===== config.mk =====
export PLATFORM = asap7
export DESIGN_NAME = crc_stream_engine_flat
export DESIGN_NICKNAME = d
export VERILOG_FILES = /design/src/rtl/crc_stream_engine_if.sv /design/src/rtl/crc_stream_engine.sv /design/src/flat_wrapper.sv
export SDC_FILE = /design/constraint.sdc
export NUM_CORES = 1
export LEC_CHECK = 0
export ABC_CLOCK_PERIOD_IN_PS = 838
export BUFFER_PORTS_ARGS = -buffer_cell BUFx4_ASAP7_75t_R
export CORE_UTILIZATION = 40
export CORNER = TC
export DETAILED_ROUTE_END_ITERATION = 12
export GPL_TIMING_DRIVEN = 0
export SETUP_SLACK_MARGIN = 40.0
export SLEW_MARGIN = 20
export SYNTH_ARGS = -nofsm -noshare
export SYNTH_HDL_FRONTEND = slang
export SYNTH_SLANG_ARGS = --single-unit

===== constraint.sdc =====
# times in ps, capacitances in fF
create_clock -name clk -period 838 [get_ports clk]
set_clock_uncertainty 15 [all_clocks]
set_input_delay 167.6 -clock clk [delete_from_list [all_inputs] [get_ports clk]]
set_output_delay 167.6 -clock clk [all_outputs]
set_load 2 [all_outputs]

===== src/rtl/crc_stream_engine_if.sv =====
// Beat-in / result-out handshake bundle for the streaming CRC engine.
interface crc_stream_engine_if #(
    parameter int DATA_W = 16,
    parameter int CRC_W  = 16
);
    logic              sync;
    logic              in_valid;
    logic              in_ready;
    logic [DATA_W-1:0] Data;
    logic              in_last;
    logic [CRC_W-1:0]  newcrc;
    logic              out_valid;
    logic              out_ready;
    logic              crc_ok;
    logic              err;

    modport master (
        output sync, in_valid, Data, in_last, out_ready,
        input  in_ready, newcrc, out_valid, crc_ok, err
    );

    modport slave (
        input  sync, in_valid, Data, in_last, out_ready,
        output in_ready, newcrc, out_valid, crc_ok, err
    );
endinterface


===== src/rtl/crc_stream_engine.sv =====
// Streaming CRC generator/checker folding one DATA_W beat per clock; result registered the cycle after the last beat.
// A held result (out_valid && !out_ready) drops in_ready; beats are only consumed on in_valid && in_ready.
module crc_stream_engine #(
    parameter int               DATA_W  = 16,
    parameter int               CRC_W   = 16,
    parameter logic [CRC_W-1:0] POLY    = 16'h1021,
    parameter logic [CRC_W-1:0] INIT    = 16'hFFFF,
    parameter logic [CRC_W-1:0] XOR_OUT = 16'h0000,
    parameter bit               REFIN   = 1'b0,
    parameter bit               REFOUT  = 1'b0,
    parameter logic [CRC_W-1:0] RESIDUE = 16'h0000
) (
    input  logic              clk,
    input  logic              reset,
    crc_stream_engine_if.slave bus
);
    typedef enum logic {IDLE = 1'b0, BUSY = 1'b1} state_t;

    state_t           state_q, state_d;
    logic [CRC_W-1:0] crc_q, crc_d;
    logic [CRC_W-1:0] newcrc_q, newcrc_d;
    logic             ok_q, ok_d;
    logic             ov_q, ov_d;
    logic             err_q, err_d;
    logic             in_ready;
    logic             accept;
    logic [CRC_W-1:0] start;
    logic [CRC_W-1:0] raw;

    // Bytes are reflected individually, then the whole beat is shifted in MSB first.
    function automatic logic [CRC_W-1:0] fold(input logic [CRC_W-1:0] s, input logic [DATA_W-1:0] d);
        logic [CRC_W-1:0]  c;
        logic [DATA_W-1:0] x;
        logic              fb;
        for (int b = 0; b < DATA_W / 8; b++) begin
            for (int k = 0; k < 8; k++) begin
                x[b*8+k] = REFIN ? d[b*8+7-k] : d[b*8+k];
            end
        end
        c = s;
        for (int i = DATA_W - 1; i >= 0; i--) begin
            fb = c[CRC_W-1] ^ x[i];
            c  = {c[CRC_W-2:0], 1'b0} ^ (fb ? POLY : '0);
        end
        return c;
    endfunction

    function automatic logic [CRC_W-1:0] rev(input logic [CRC_W-1:0] v);
        logic [CRC_W-1:0] r;
        for (int i = 0; i < CRC_W; i++) begin
            r[i] = v[CRC_W-1-i];
        end
        return r;
    endfunction

    assign in_ready = !ov_q || bus.out_ready;
    assign accept   = bus.in_valid && in_ready;
    assign start    = (bus.sync || state_q == IDLE) ? INIT : crc_q;
    assign raw      = fold(start, bus.Data);

    always_ff @(posedge clk or negedge reset) begin
        if (!reset) begin
            state_q  <= IDLE;
            crc_q    <= INIT;
            newcrc_q <= '0;
            ok_q     <= 1'b0;
            ov_q     <= 1'b0;
            err_q    <= 1'b0;
        end else begin
            state_q  <= state_d;
            crc_q    <= crc_d;
            newcrc_q <= newcrc_d;
            ok_q     <= ok_d;
            ov_q     <= ov_d;
            err_q    <= err_d;
        end
    end

    always_comb begin
        state_d = state_q;
        if (accept) begin
            state_d = bus.in_last ? IDLE : BUSY;
        end
    end

    always_comb begin
        crc_d    = crc_q;
        newcrc_d = newcrc_q;
        ok_d     = ok_q;
        ov_d     = ov_q;
        err_d    = 1'b0;
        if (accept) begin
            // sync inside an open frame restarts; a beat without sync while idle is an implicit start.
            err_d = (bus.sync && state_q == BUSY) || (!bus.sync && state_q == IDLE);
            if (bus.in_last) begin
                crc_d    = INIT;
                newcrc_d = (REFOUT ? rev(raw) : raw) ^ XOR_OUT;
                ok_d     = (raw == RESIDUE);
            end else begin
                crc_d    = raw;
            end
        end
        if (accept && bus.in_last) begin
            ov_d = 1'b1;
        end else if (ov_q && bus.out_ready) begin
            ov_d = 1'b0;
        end
    end

    assign bus.in_ready  = in_ready;
    assign bus.newcrc    = newcrc_q;
    assign bus.crc_ok    = ok_q;
    assign bus.out_valid = ov_q;
    assign bus.err       = err_q;
endmodule

===== src/flat_wrapper.sv =====
// flat-port wrapper written by rule: the top's interface ports become plain ports
module crc_stream_engine_flat 
#(
    parameter int               DATA_W  = 16,
    parameter int               CRC_W   = 16,
    parameter logic [CRC_W-1:0] POLY    = 16'h1021,
    parameter logic [CRC_W-1:0] INIT    = 16'hFFFF,
    parameter logic [CRC_W-1:0] XOR_OUT = 16'h0000,
    parameter bit               REFIN   = 1'b0,
    parameter bit               REFOUT  = 1'b0,
    parameter logic [CRC_W-1:0] RESIDUE = 16'h0000
)
  (clk, reset, bus_sync, bus_in_valid, bus_Data, bus_in_last, bus_out_ready, bus_in_ready, bus_newcrc, bus_out_valid, bus_crc_ok, bus_err);
  crc_stream_engine_if #(.DATA_W(DATA_W), .CRC_W(CRC_W)) bus_i ();
  input  logic clk;
  input  logic reset;
  input wire logic [$bits(bus_i.sync)-1:0] bus_sync;
  input wire logic [$bits(bus_i.in_valid)-1:0] bus_in_valid;
  input wire logic [$bits(bus_i.Data)-1:0] bus_Data;
  input wire logic [$bits(bus_i.in_last)-1:0] bus_in_last;
  input wire logic [$bits(bus_i.out_ready)-1:0] bus_out_ready;
  output wire logic [$bits(bus_i.in_ready)-1:0] bus_in_ready;
  output wire logic [$bits(bus_i.newcrc)-1:0] bus_newcrc;
  output wire logic [$bits(bus_i.out_valid)-1:0] bus_out_valid;
  output wire logic [$bits(bus_i.crc_ok)-1:0] bus_crc_ok;
  output wire logic [$bits(bus_i.err)-1:0] bus_err;
  assign bus_i.sync = bus_sync;
  assign bus_i.in_valid = bus_in_valid;
  assign bus_i.Data = bus_Data;
  assign bus_i.in_last = bus_in_last;
  assign bus_i.out_ready = bus_out_ready;
  assign bus_in_ready = bus_i.in_ready;
  assign bus_newcrc = bus_i.newcrc;
  assign bus_out_valid = bus_i.out_valid;
  assign bus_crc_ok = bus_i.crc_ok;
  assign bus_err = bus_i.err;
  crc_stream_engine #(.DATA_W(DATA_W), .CRC_W(CRC_W), .POLY(POLY), .INIT(INIT), .XOR_OUT(XOR_OUT), .REFIN(REFIN), .REFOUT(REFOUT), .RESIDUE(RESIDUE)) u_core (.clk(clk), .reset(reset), .bus(bus_i));
endmodule

==> results of run 1 <==
cell type report:
type | instances | area, um^2
clock buffers | 7 | 0.714
flip-flops and latches | 36 | 13.6
inverters | 21 | 0.919
clock inverters | 1 | 0.0729
well taps | 68 | 1.98
plain buffers | 7 | 0.671
fillers | 481 | 41.9
tie cells | 36 | 1.57
repair buffers | 41 | 4.18
multi-input cells | 170 | 20.6
critical path: stages:
cell and delay, ps:
BUFx4 24, NOR2x2 18, BUFx6f 29, AO21x2 34, OA211x2 41, OA211x2 32, OR4x2 58, XNOR2x1 32
NAND2x1 14, OA21x2 22
sequential cells by signal, summed over array words and instances (netlist names):
name / count
u_core.bus.crc_ok: 1
u_core.bus.out_valid: 1
u_core.crc_q: 16
u_core.bus.newcrc: 16
u_core.state_q: 1
u_core.bus.err: 1
power breakdown:
group | leakage (nW) | switching (mW) | internal [mW] | total (mW)
Clock | 0.895 | 0.0174 | 0.0145 | 0.0319
Combinational | 23.4 | 0.0928 | 0.114 | 0.206
Sequential | 6.68 | 0.0129 | 0.0808 | 0.0937
logic make-up after synthesis:
group           count (synthesis)  synth area share [%]
buf+inv                        28                  4.43
simple gates                   68                  17.8
compound gates                 49                  15.8
xor+xnor                       53                  23.8
flops                          36                  38.1
other cells                     1                 0.122
Yosys cell counts (2+ instances only):
| master | instances | area, um^2 |
|---|---|---|
| AND2x2 | 20 | 1.75 |
| AND3x1 | 5 | 0.437 |
| AND4x1 | 2 | 0.204 |
| AO211x2 | 2 | 0.467 |
| AO21x1 | 12 | 1.05 |
| AOI21x1 | 4 | 0.467 |
| AOI22x1 | 9 | 1.31 |
| BUFx2 | 4 | 0.292 |
| BUFx4f | 2 | 0.233 |
| DFFASRHQNx1 | 36 | 13.6 |
| INVx1 | 21 | 0.919 |
| NAND2x1 | 22 | 1.92 |
| NAND3x1 | 3 | 0.481 |
| NOR2x1 | 8 | 0.700 |
| OA211x2 | 4 | 0.467 |
| OA21x2 | 15 | 1.53 |
| OR2x2 | 2 | 0.175 |
| OR4x2 | 2 | 0.233 |
| XNOR2x1 | 2 | 0.350 |
| XNOR2x2 | 36 | 5.77 |
| XOR2x2 | 15 | 2.41 |
how the worst max path moves through the flow:
stage,endpoint,depth (start not counted)
global placement,u_core.bus.newcrc[5]$_DFFE_PN0P_,10
CTS,u_core.bus.newcrc[5]$_DFFE_PN0P_,10
finish,u_core.bus.newcrc[5]$_DFFE_PN0P_,10
global route,u_core.bus.newcrc[5]$_DFFE_PN0P_,10
floorplan,u_core.bus.newcrc[5]$_DFFE_PN0P_,9
detailed placement,u_core.bus.newcrc[5]$_DFFE_PN0P_,10
layer usage:
metal  share of wire [%]  vias up  wire length (um)
M1                     -      889                 -
M2                    42     1313               289
M3                    48      112               326
M4                   6.1       30                42
M5                   3.9        0                27
M6                     0        0                 0
M7                     0        -                 0
==> results.sh, run 1 <==
export IMPL_ff2ff_path_depth=9
export IMPL_drc_errors=0
export IMPL_yosysSeqAreaShare_pct=38.1
export IMPL_setup_slack_ps=383
export IMPL_gp_congestion=0.567
export IMPL_syn_area_per_cell_um2=0.153
export IMPL_first_pass_iters=2
export IMPL_clockBufferDepth=2
export IMPL_min_period_ps=455
export IMPL_crit_fanout=10
export IMPL_cp_startpoint="bus_sync"
export IMPL_numCtsBuffers=5
export IMPL_post_cts_setup_buffers=0
export IMPL_synth_area_um2=35.9
export IMPL_root_buffer="BUFx2"
export IMPL_globalRoutem3Util_pct=12.6
export IMPL_first_global_vias=2200
export IMPL_clk_pin_slew_ps=34
export IMPL_die_area_um2=131
export IMPL_worstMarginPinSlew_ps=116
export IMPL_drv_slew=0
export IMPL_rr_endpoint="u_core.bus.newcrc[5]$_DFFE_PN0P_"
export IMPL_drive_gt1_share_pct=48.9
export IMPL_dpl_cell_area_um2=43.6
export IMPL_clkLatencyLatePin_ps=54
export IMPL_htreeDepth=2
export IMPL_portBuffers=41
export IMPL_cts_tree="built"
export IMPL_m4_usage_pct=1.83
export IMPL_antenna_cells=0
export IMPL_m2_usage_pct=15.7
export IMPL_worst_hold_path_endpoint="u_core.crc_q[5]$_DFFE_PN1P_"
export IMPL_dp_final_hpwl_um=529
export IMPL_async_flop_share_pct=100
export IMPL_dp_cells=379
export IMPL_required_ps=860
export IMPL_p_total_mw=0.332
export IMPL_nets=340
export IMPL_max_slew_margin_pct=63.7
export IMPL_synth_distinct_cells=30
export IMPL_outcome="complete, no violations"
export IMPL_viasPerCell=6.06
export IMPL_yosys_warnings=1
export IMPL_timing_final_crit_share_pct=54.3
export IMPL_ant_nets=0
export IMPL_peakVddDrop_mv=1.63
export IMPL_die_h_um=11.5
export IMPL_r2r_start="u_core.state_q$_DFFE_PN0P_"
export IMPL_core_um2=86.3
export IMPL_end_kind="register"
export IMPL_grt_overflow=0
export IMPL_worst_ep_arrival_time_ps=476
export IMPL_io_pins=42
export IMPL_fmax_mhz=2200
export IMPL_grt_start_max_net_pins=37
export IMPL_cts_resized=0
export IMPL_grt_pass1_wl_mm=1.11
export IMPL_layout_common_cells="41 x BUFx4, 36 x XNOR2x2, 36 x DFFASRHQNx1, 36 x TIEHIx1, 22 x NAND2x1"
export IMPL_grt_usage_pct=6.62
export IMPL_clock_sinks=36
export IMPL_fin_tns_setup_ps=0
export IMPL_final_common_cell="BUFx4"
export IMPL_stdcell_area_um2=44.3
export IMPL_worstHoldPathCells=1
export IMPL_p_leak_nw=31.0
export IMPL_syn_to_final_growth_pct=23.7
export IMPL_rows=34
export IMPL_critical_path_class="in2reg"
export IMPL_synth_seq_cells=36
export IMPL_die_w_um=11.5
export IMPL_hp_class="reg2reg"
export IMPL_fin_cells=387
export IMPL_wl_per_cell_um=1.77
export IMPL_min_from="u_core.crc_q[5]$_DFFE_PN1P_"
export IMPL_fin_util_pct=51.4
export IMPL_maxCapViolCount=0
export IMPL_synth_main_ff_cell="DFFASRHQNx1"
export IMPL_hold_viol_final=0
export IMPL_power_density_nw_per_um2=7490
export IMPL_drt_iter0_drc=54
export IMPL_start_kind="input port"
export IMPL_finalSetupViolations=0
export IMPL_pre_cts_slack_ps=329
export IMPL_rsz0062_at_grt="false"
export IMPL_syn_inst=235
export IMPL_busiest_layer="M2"
export IMPL_start_util_pct=41.6
export IMPL_num_vias=2344
export IMPL_routed_wl_um=686
export IMPL_holdBufCountCts=0
export IMPL_rrSetupSlack_ps=430
export IMPL_worst_hold_slack_ps=40.8
Note: power is estimated with default switching activity, not from simulation.
==> run 2, diff against run 1 <==
- ABC_CLOCK_PERIOD_IN_PS: 838 -> 410
- clock period: 838 -> 410 ps (I/O delays scaled with it)
==> results.sh, run 2 (same netlist as run 1, synthesis figures left out) <==
export IMPL_cp_startpoint="u_core.state_q$_DFFE_PN0P_"
export IMPL_portBuffers=41
export IMPL_clockBufferDepth=2
export IMPL_ant_nets=0
export IMPL_power_density_nw_per_um2=15900
export IMPL_drv_slew=0
export IMPL_timing_critical_path_mode_cell="XNOR2x2"
export IMPL_worstMarginPinSlew_ps=113
export IMPL_die_h_um=11.5
export IMPL_min_period_ps=374
export IMPL_p_total_mw=0.753
export IMPL_rrSetupSlack_ps=36
export IMPL_gp_congestion=0.537
export IMPL_seqPwrFrac_pct=25.0
export IMPL_grt_overflow=0
export IMPL_core_um2=86.3
export IMPL_first_global_vias=2263
export IMPL_syn_to_final_growth_pct=32.2
export IMPL_pre_cts_slack_ps=-10.6
export IMPL_worst_ep_arrival_time_ps=396
export IMPL_rows=34
export IMPL_wl_per_cell_um=1.72
export IMPL_num_vias=2430
export IMPL_routed_wl_um=718
export IMPL_timing_final_crit_share_pct=91.3
export IMPL_combPwrFrac_pct=67.2
export IMPL_start_kind="register"
export IMPL_first_pass_iters=2
export IMPL_die_area_um2=131
export IMPL_layout_common_cells="41 x BUFx4, 36 x XNOR2x2, 36 x DFFASRHQNx1, 36 x TIEHIx1, 29 x BUFx3"
export IMPL_start_util_pct=41.6
export IMPL_fin_cells=418
export IMPL_crit_chain="NOR2x2 -> BUFx6f -> AND2x2 -> XNOR2x2 -> XNOR2x2 -> XNOR2x2 -> BUFx3 -> XNOR2x2 -> OA21x2"
export IMPL_die_w_um=11.5
export IMPL_rr_endpoint="u_core.crc_q[8]$_DFFE_PN1P_"
export IMPL_crit_fanout=6
export IMPL_p_leak_nw=34.9
export IMPL_dp_cells=379
export IMPL_hold_viol_final=0
export IMPL_ff2ff_path_depth=9
export IMPL_required_ps=431
export IMPL_io_pins=42
export IMPL_wl_m4_um=58
export IMPL_hp_class="in2async"
export IMPL_swShare_pct=36.0
export IMPL_switchingPower_mw=0.271
export IMPL_grt_usage_pct=6.98
export IMPL_viasPerCell=5.81
export IMPL_maxCapViolCount=0
export IMPL_slowest_stage="DFFASRHQNx1"
export IMPL_htreeDepth=2
export IMPL_root_buffer="BUFx2"
export IMPL_grt_start_max_net_pins=37
export IMPL_wl_m3_um=349
export IMPL_numCtsBuffers=5
export IMPL_peakVddDrop_mv=3.44
export IMPL_finalSetupViolations=0
export IMPL_max_slew_margin_pct=64.7
export IMPL_r2r_start="u_core.state_q$_DFFE_PN0P_"
export IMPL_setup_slack_ps=35.7
export IMPL_drt_iter0_drc=27
export IMPL_clk_pin_slew_ps=33
export IMPL_clkLatencyLatePin_ps=53
export IMPL_dp_final_hpwl_um=525
export IMPL_m2Wirelength_um=281
export IMPL_clock_sinks=36
export IMPL_cpPeakStageDelay_ps=76
export IMPL_critical_path_class="reg2reg"
export IMPL_p_clk_share_pct=7.8
export IMPL_top_layer_used="M5"
export IMPL_nets=371
export IMPL_drc_errors=0
export IMPL_p_int_mw=0.482
export IMPL_antenna_cells=0
export IMPL_cts_tree="built"
export IMPL_critPathCapture="u_core.crc_q[8]$_DFFE_PN1P_"
export IMPL_fmax_mhz=2670
export IMPL_drive_gt1_share_pct=54.0
export IMPL_rsz0062_at_grt="true"
export IMPL_final_common_cell="BUFx4"
export IMPL_worst_hold_slack_ps=27.0
export IMPL_outcome="complete, no violations"
export IMPL_end_kind="register"
export IMPL_grt_pass1_wl_mm=1.17
[run 2: changes by cell type in the layout (fill, tap and decap cells not counted), sizes merged]
cell / delta
BUF: +32
INV: -1
[run 2: timing repair]
action	in CTS	in global routing
gates cloned	1	0
setup buffers	24	6
gates resized for setup	8	1
setup endpoints to repair	12	9
pin swaps	18	15
hold buffers	0	0
hold endpoints to repair	0	0
[run 2: routing by layer]
| layer | global-route usage (%) | vias up |
|---|---|---|
| M4 | 2.16 | 33 |
| M5 | 2.36 | 0 |
| M2 | 15.9 | 1319 |
| M1 | - | 952 |
| M7 | 0 | - |
| M3 | 13.7 | 126 |
| M6 | 0 | 0 |
[run 2: final cells by class]
type,instances,area [um^2]
clock buffer,8,0.685
tap,68,1.98
fill,492,38.9
inverter,21,0.919
buffer,7,0.700
timing repair buffer,72,7.01
sequential,36,13.6
multi-input combinational,170,20.9
tie,36,1.57
[run 2: power by group through the flow]
stage | registers (mW) | logic (mW) | clock network (mW)
6_report | 0.188 | 0.506 | 0.0589
5_1_grt | 0.190 | 0.525 | 0.0632
2_1_floorplan | 0.193 | 0.342 | 0
3_5_place_dp | 0.196 | 0.423 | 0
3_3_place_gp | 0.195 | 0.422 | 0
4_1_cts | 0.188 | 0.488 | 0.0602
[run 2: critical path, delay by kind of cell, from the launching register on]
kind	cells	cell delay [ps]
XOR/XNOR	4	141
flip-flops	1	76
AO/OA/AOI/OAI	1	23
buffers and inverters	2	50
AND/OR/NAND/NOR	2	51
[run 2: stage by stage]
stage	utilization [%]	instance area [um^2]	setup TNS [ps]
final	55.0	47.4	0
after global routing	55.0	47.4	0
after CTS	54.2	46.8	0
after detailed placement	50.5	43.6	-24.1
after global placement	50.5	43.6	-24.5
after floorplan	-	37.4	0
[run 2: worst min-delay path by stage]
stage                                        endpoint  slack [ps]  cells past startpoint
detailed placement        u_core.crc_q[5]$_DFFE_PN1P_          43                      1
floorplan                 u_core.crc_q[5]$_DFFE_PN1P_          40                      1
CTS                 u_core.bus.newcrc[15]$_DFFE_PN0P_          27                      1
global route        u_core.bus.newcrc[15]$_DFFE_PN0P_          26                      1
finish              u_core.bus.newcrc[15]$_DFFE_PN0P_          27                      1
global placement          u_core.crc_q[5]$_DFFE_PN1P_          43                      1
==> run 3, diff against run 2 <==
- ABC_CLOCK_PERIOD_IN_PS: 410 -> 395
- clock period: 410 -> 395 ps (I/O delays scaled with it)
==> results.sh, run 3 (same netlist as run 1, synthesis figures left out) <==
export IMPL_crit_chain="NOR2x2 -> BUFx3 -> AND2x4 -> XNOR2x2 -> XNOR2x2 -> XNOR2x2 -> XNOR2x2 -> AND4x2 -> AO22x2"
export IMPL_hp_class="in2async"
export IMPL_syn_to_final_growth_pct=34.9
export IMPL_grt_overflow=0
export IMPL_p_leak_nw=36.4
export IMPL_viasPerCell=5.84
export IMPL_io_pins=42
export IMPL_fin_util_pct=56.1
export IMPL_dp_final_hpwl_um=521
export IMPL_crit_fanout=7
export IMPL_core_um2=86.3
export IMPL_wl_m4_um=45
export IMPL_drive_gt1_share_pct=54.8
export IMPL_die_w_um=11.5
export IMPL_r2r_start="u_core.state_q$_DFFE_PN0P_"
export IMPL_ff2ff_path_depth=9
export IMPL_grt_pass1_wl_mm=1.15
export IMPL_max_slew_margin_pct=63.9
export IMPL_maxCapViolCount=0
export IMPL_antenna_cells=0
export IMPL_nets=377
export IMPL_rows=34
export IMPL_fin_cells=424
export IMPL_drt_iter0_drc=36
export IMPL_slowest_stage="DFFASRHQNx1"
export IMPL_wl_per_cell_um=1.72
export IMPL_die_area_um2=131
export IMPL_wl_m3_um=354
export IMPL_cts_tree="built"
export IMPL_htreeDepth=2
export IMPL_clock_sinks=36
export IMPL_end_kind="register"
export IMPL_clockBufferDepth=2
export IMPL_drv_slew=0
export IMPL_drc_errors=0
export IMPL_gp_congestion=0.567
export IMPL_final_common_cell="BUFx4"
export IMPL_worstMarginPinSlew_ps=116
export IMPL_ant_nets=0
export IMPL_fmax_mhz=2650
export IMPL_crit_buf_inv=1
export IMPL_hold_viol_final=0
export IMPL_outcome="complete, no violations"
export IMPL_die_h_um=11.5
export IMPL_grt_usage_pct=6.82
export IMPL_portBuffers=41
export IMPL_start_kind="register"
export IMPL_layout_common_cells="41 x BUFx4, 36 x XNOR2x2, 36 x DFFASRHQNx1, 36 x TIEHIx1, 31 x BUFx3"
export IMPL_grt_start_max_net_pins=37
export IMPL_clk_pin_slew_ps=33
export IMPL_first_pass_iters=3
export IMPL_power_density_nw_per_um2=16800
export IMPL_num_vias=2478
export IMPL_p_total_mw=0.811
export IMPL_cpPeakStageDelay_ps=76
export IMPL_finalSetupViolations=0
export IMPL_rr_endpoint="u_core.bus.crc_ok$_DFFE_PN0P_"
export IMPL_critical_path_class="reg2reg"
export IMPL_rrSetupSlack_ps=18
export IMPL_rsz0062_at_grt="true"
export IMPL_min_period_ps=377
export IMPL_root_buffer="BUFx2"
export IMPL_critPathTopFamily="XOR/XNOR gates"
export IMPL_first_global_vias=2360
export IMPL_required_ps=416
export IMPL_peakVddDrop_mv=3.95
export IMPL_m2Wirelength_um=305
export IMPL_numCtsBuffers=5
export IMPL_timing_critical_path_mode_cell="XNOR2x2"
export IMPL_worst_ep_arrival_time_ps=398
export IMPL_dp_cells=379
export IMPL_start_util_pct=41.6
export IMPL_routed_wl_um=731
export IMPL_clkLatencyLatePin_ps=52
export IMPL_timing_final_crit_share_pct=95.4
[run 3: changes by cell type in the layout (fill, tap and decap cells not counted), sizes merged]
| cell | previous run | this run |
|---|---|---|
| BUF | 87 | 93 |
[run 3: power breakdown]
group	switching, mW	leakage [nW]	total (mW)	internal (mW)
combinational	0.226	29.0	0.553	0.327
clock	0.0343	0.716	0.0606	0.0263
sequential	0.0259	6.68	0.197	0.171
total	0.286	36.4	0.811	0.525
[run 3: how the worst max path moves through the flow]
stage                                 start                            end  slack [ps]  cells past startpoint
2_1_floorplan  u_core.crc_q[14]$_DFFE_PN1P_  u_core.bus.crc_ok$_DFFE_PN0P_          21                      8
3_3_place_gp                       bus_sync  u_core.bus.crc_ok$_DFFE_PN0P_         -22                     10
3_5_place_dp                       bus_sync  u_core.bus.crc_ok$_DFFE_PN0P_         -22                     10
4_1_cts          u_core.state_q$_DFFE_PN0P_  u_core.bus.crc_ok$_DFFE_PN0P_          21                      9
5_1_grt          u_core.state_q$_DFFE_PN0P_  u_core.bus.crc_ok$_DFFE_PN0P_          11                      9
6_report         u_core.state_q$_DFFE_PN0P_  u_core.bus.crc_ok$_DFFE_PN0P_          18                      9
[run 3: layer usage]
layer | vias up | global-route usage (%) | part of all wire (%)
M1 | 964 | - | -
M3 | 105 | 13.3 | 48
M4 | 27 | 1.98 | 6.2
M7 | - | 0 | 0
M6 | 0 | 0 | 0
M2 | 1382 | 15.8 | 42
M5 | 0 | 2.24 | 3.6
[run 3: final cells by class]
cell class,instances,area (um^2)
Multi-Input combinational cell,170,21.2
Tap cell,68,1.98
Sequential cell,36,13.6
Fill cell,488,37.9
Tie cell,36,1.57
Inverter,21,0.919
Buffer,7,0.700
Clock buffer,8,0.685
Timing Repair Buffer,78,7.70
[run 3: through the flow]
step | hold slack (ps) | setup slack (ps) | TNS [ps] | instance area [um^2]
after floorplan | 37.3 | 20.8 | 0 | 37.4
after global placement | 42.4 | -22.0 | -71.0 | 43.6
after detailed placement | 42.5 | -22.4 | -68.5 | 43.6
after CTS | 23.6 | 20.5 | 0 | 47.1
after global routing | 22.9 | 11.3 | 0 | 48.4
final | 24.3 | 18.2 | 0 | 48.4
[run 3: worst reg2reg max path: stages (launching register included)]
cell and delay (ps):
DFFASRHQNx1 76, NOR2x2 30, BUFx3 26, AND2x4 18, XNOR2x2 36, XNOR2x2 33, XNOR2x2 42, XNOR2x2 33
AND4x2 32, AO22x2 21
[run 3: timing repair]
action                     in CTS  in global routing
cloned                          1                  1
pin swaps                      18                 14
hold buffers                    0                  0
setup endpoints to repair      20                 21
setup buffers                  25                 10
gates resized for setup        11                  6
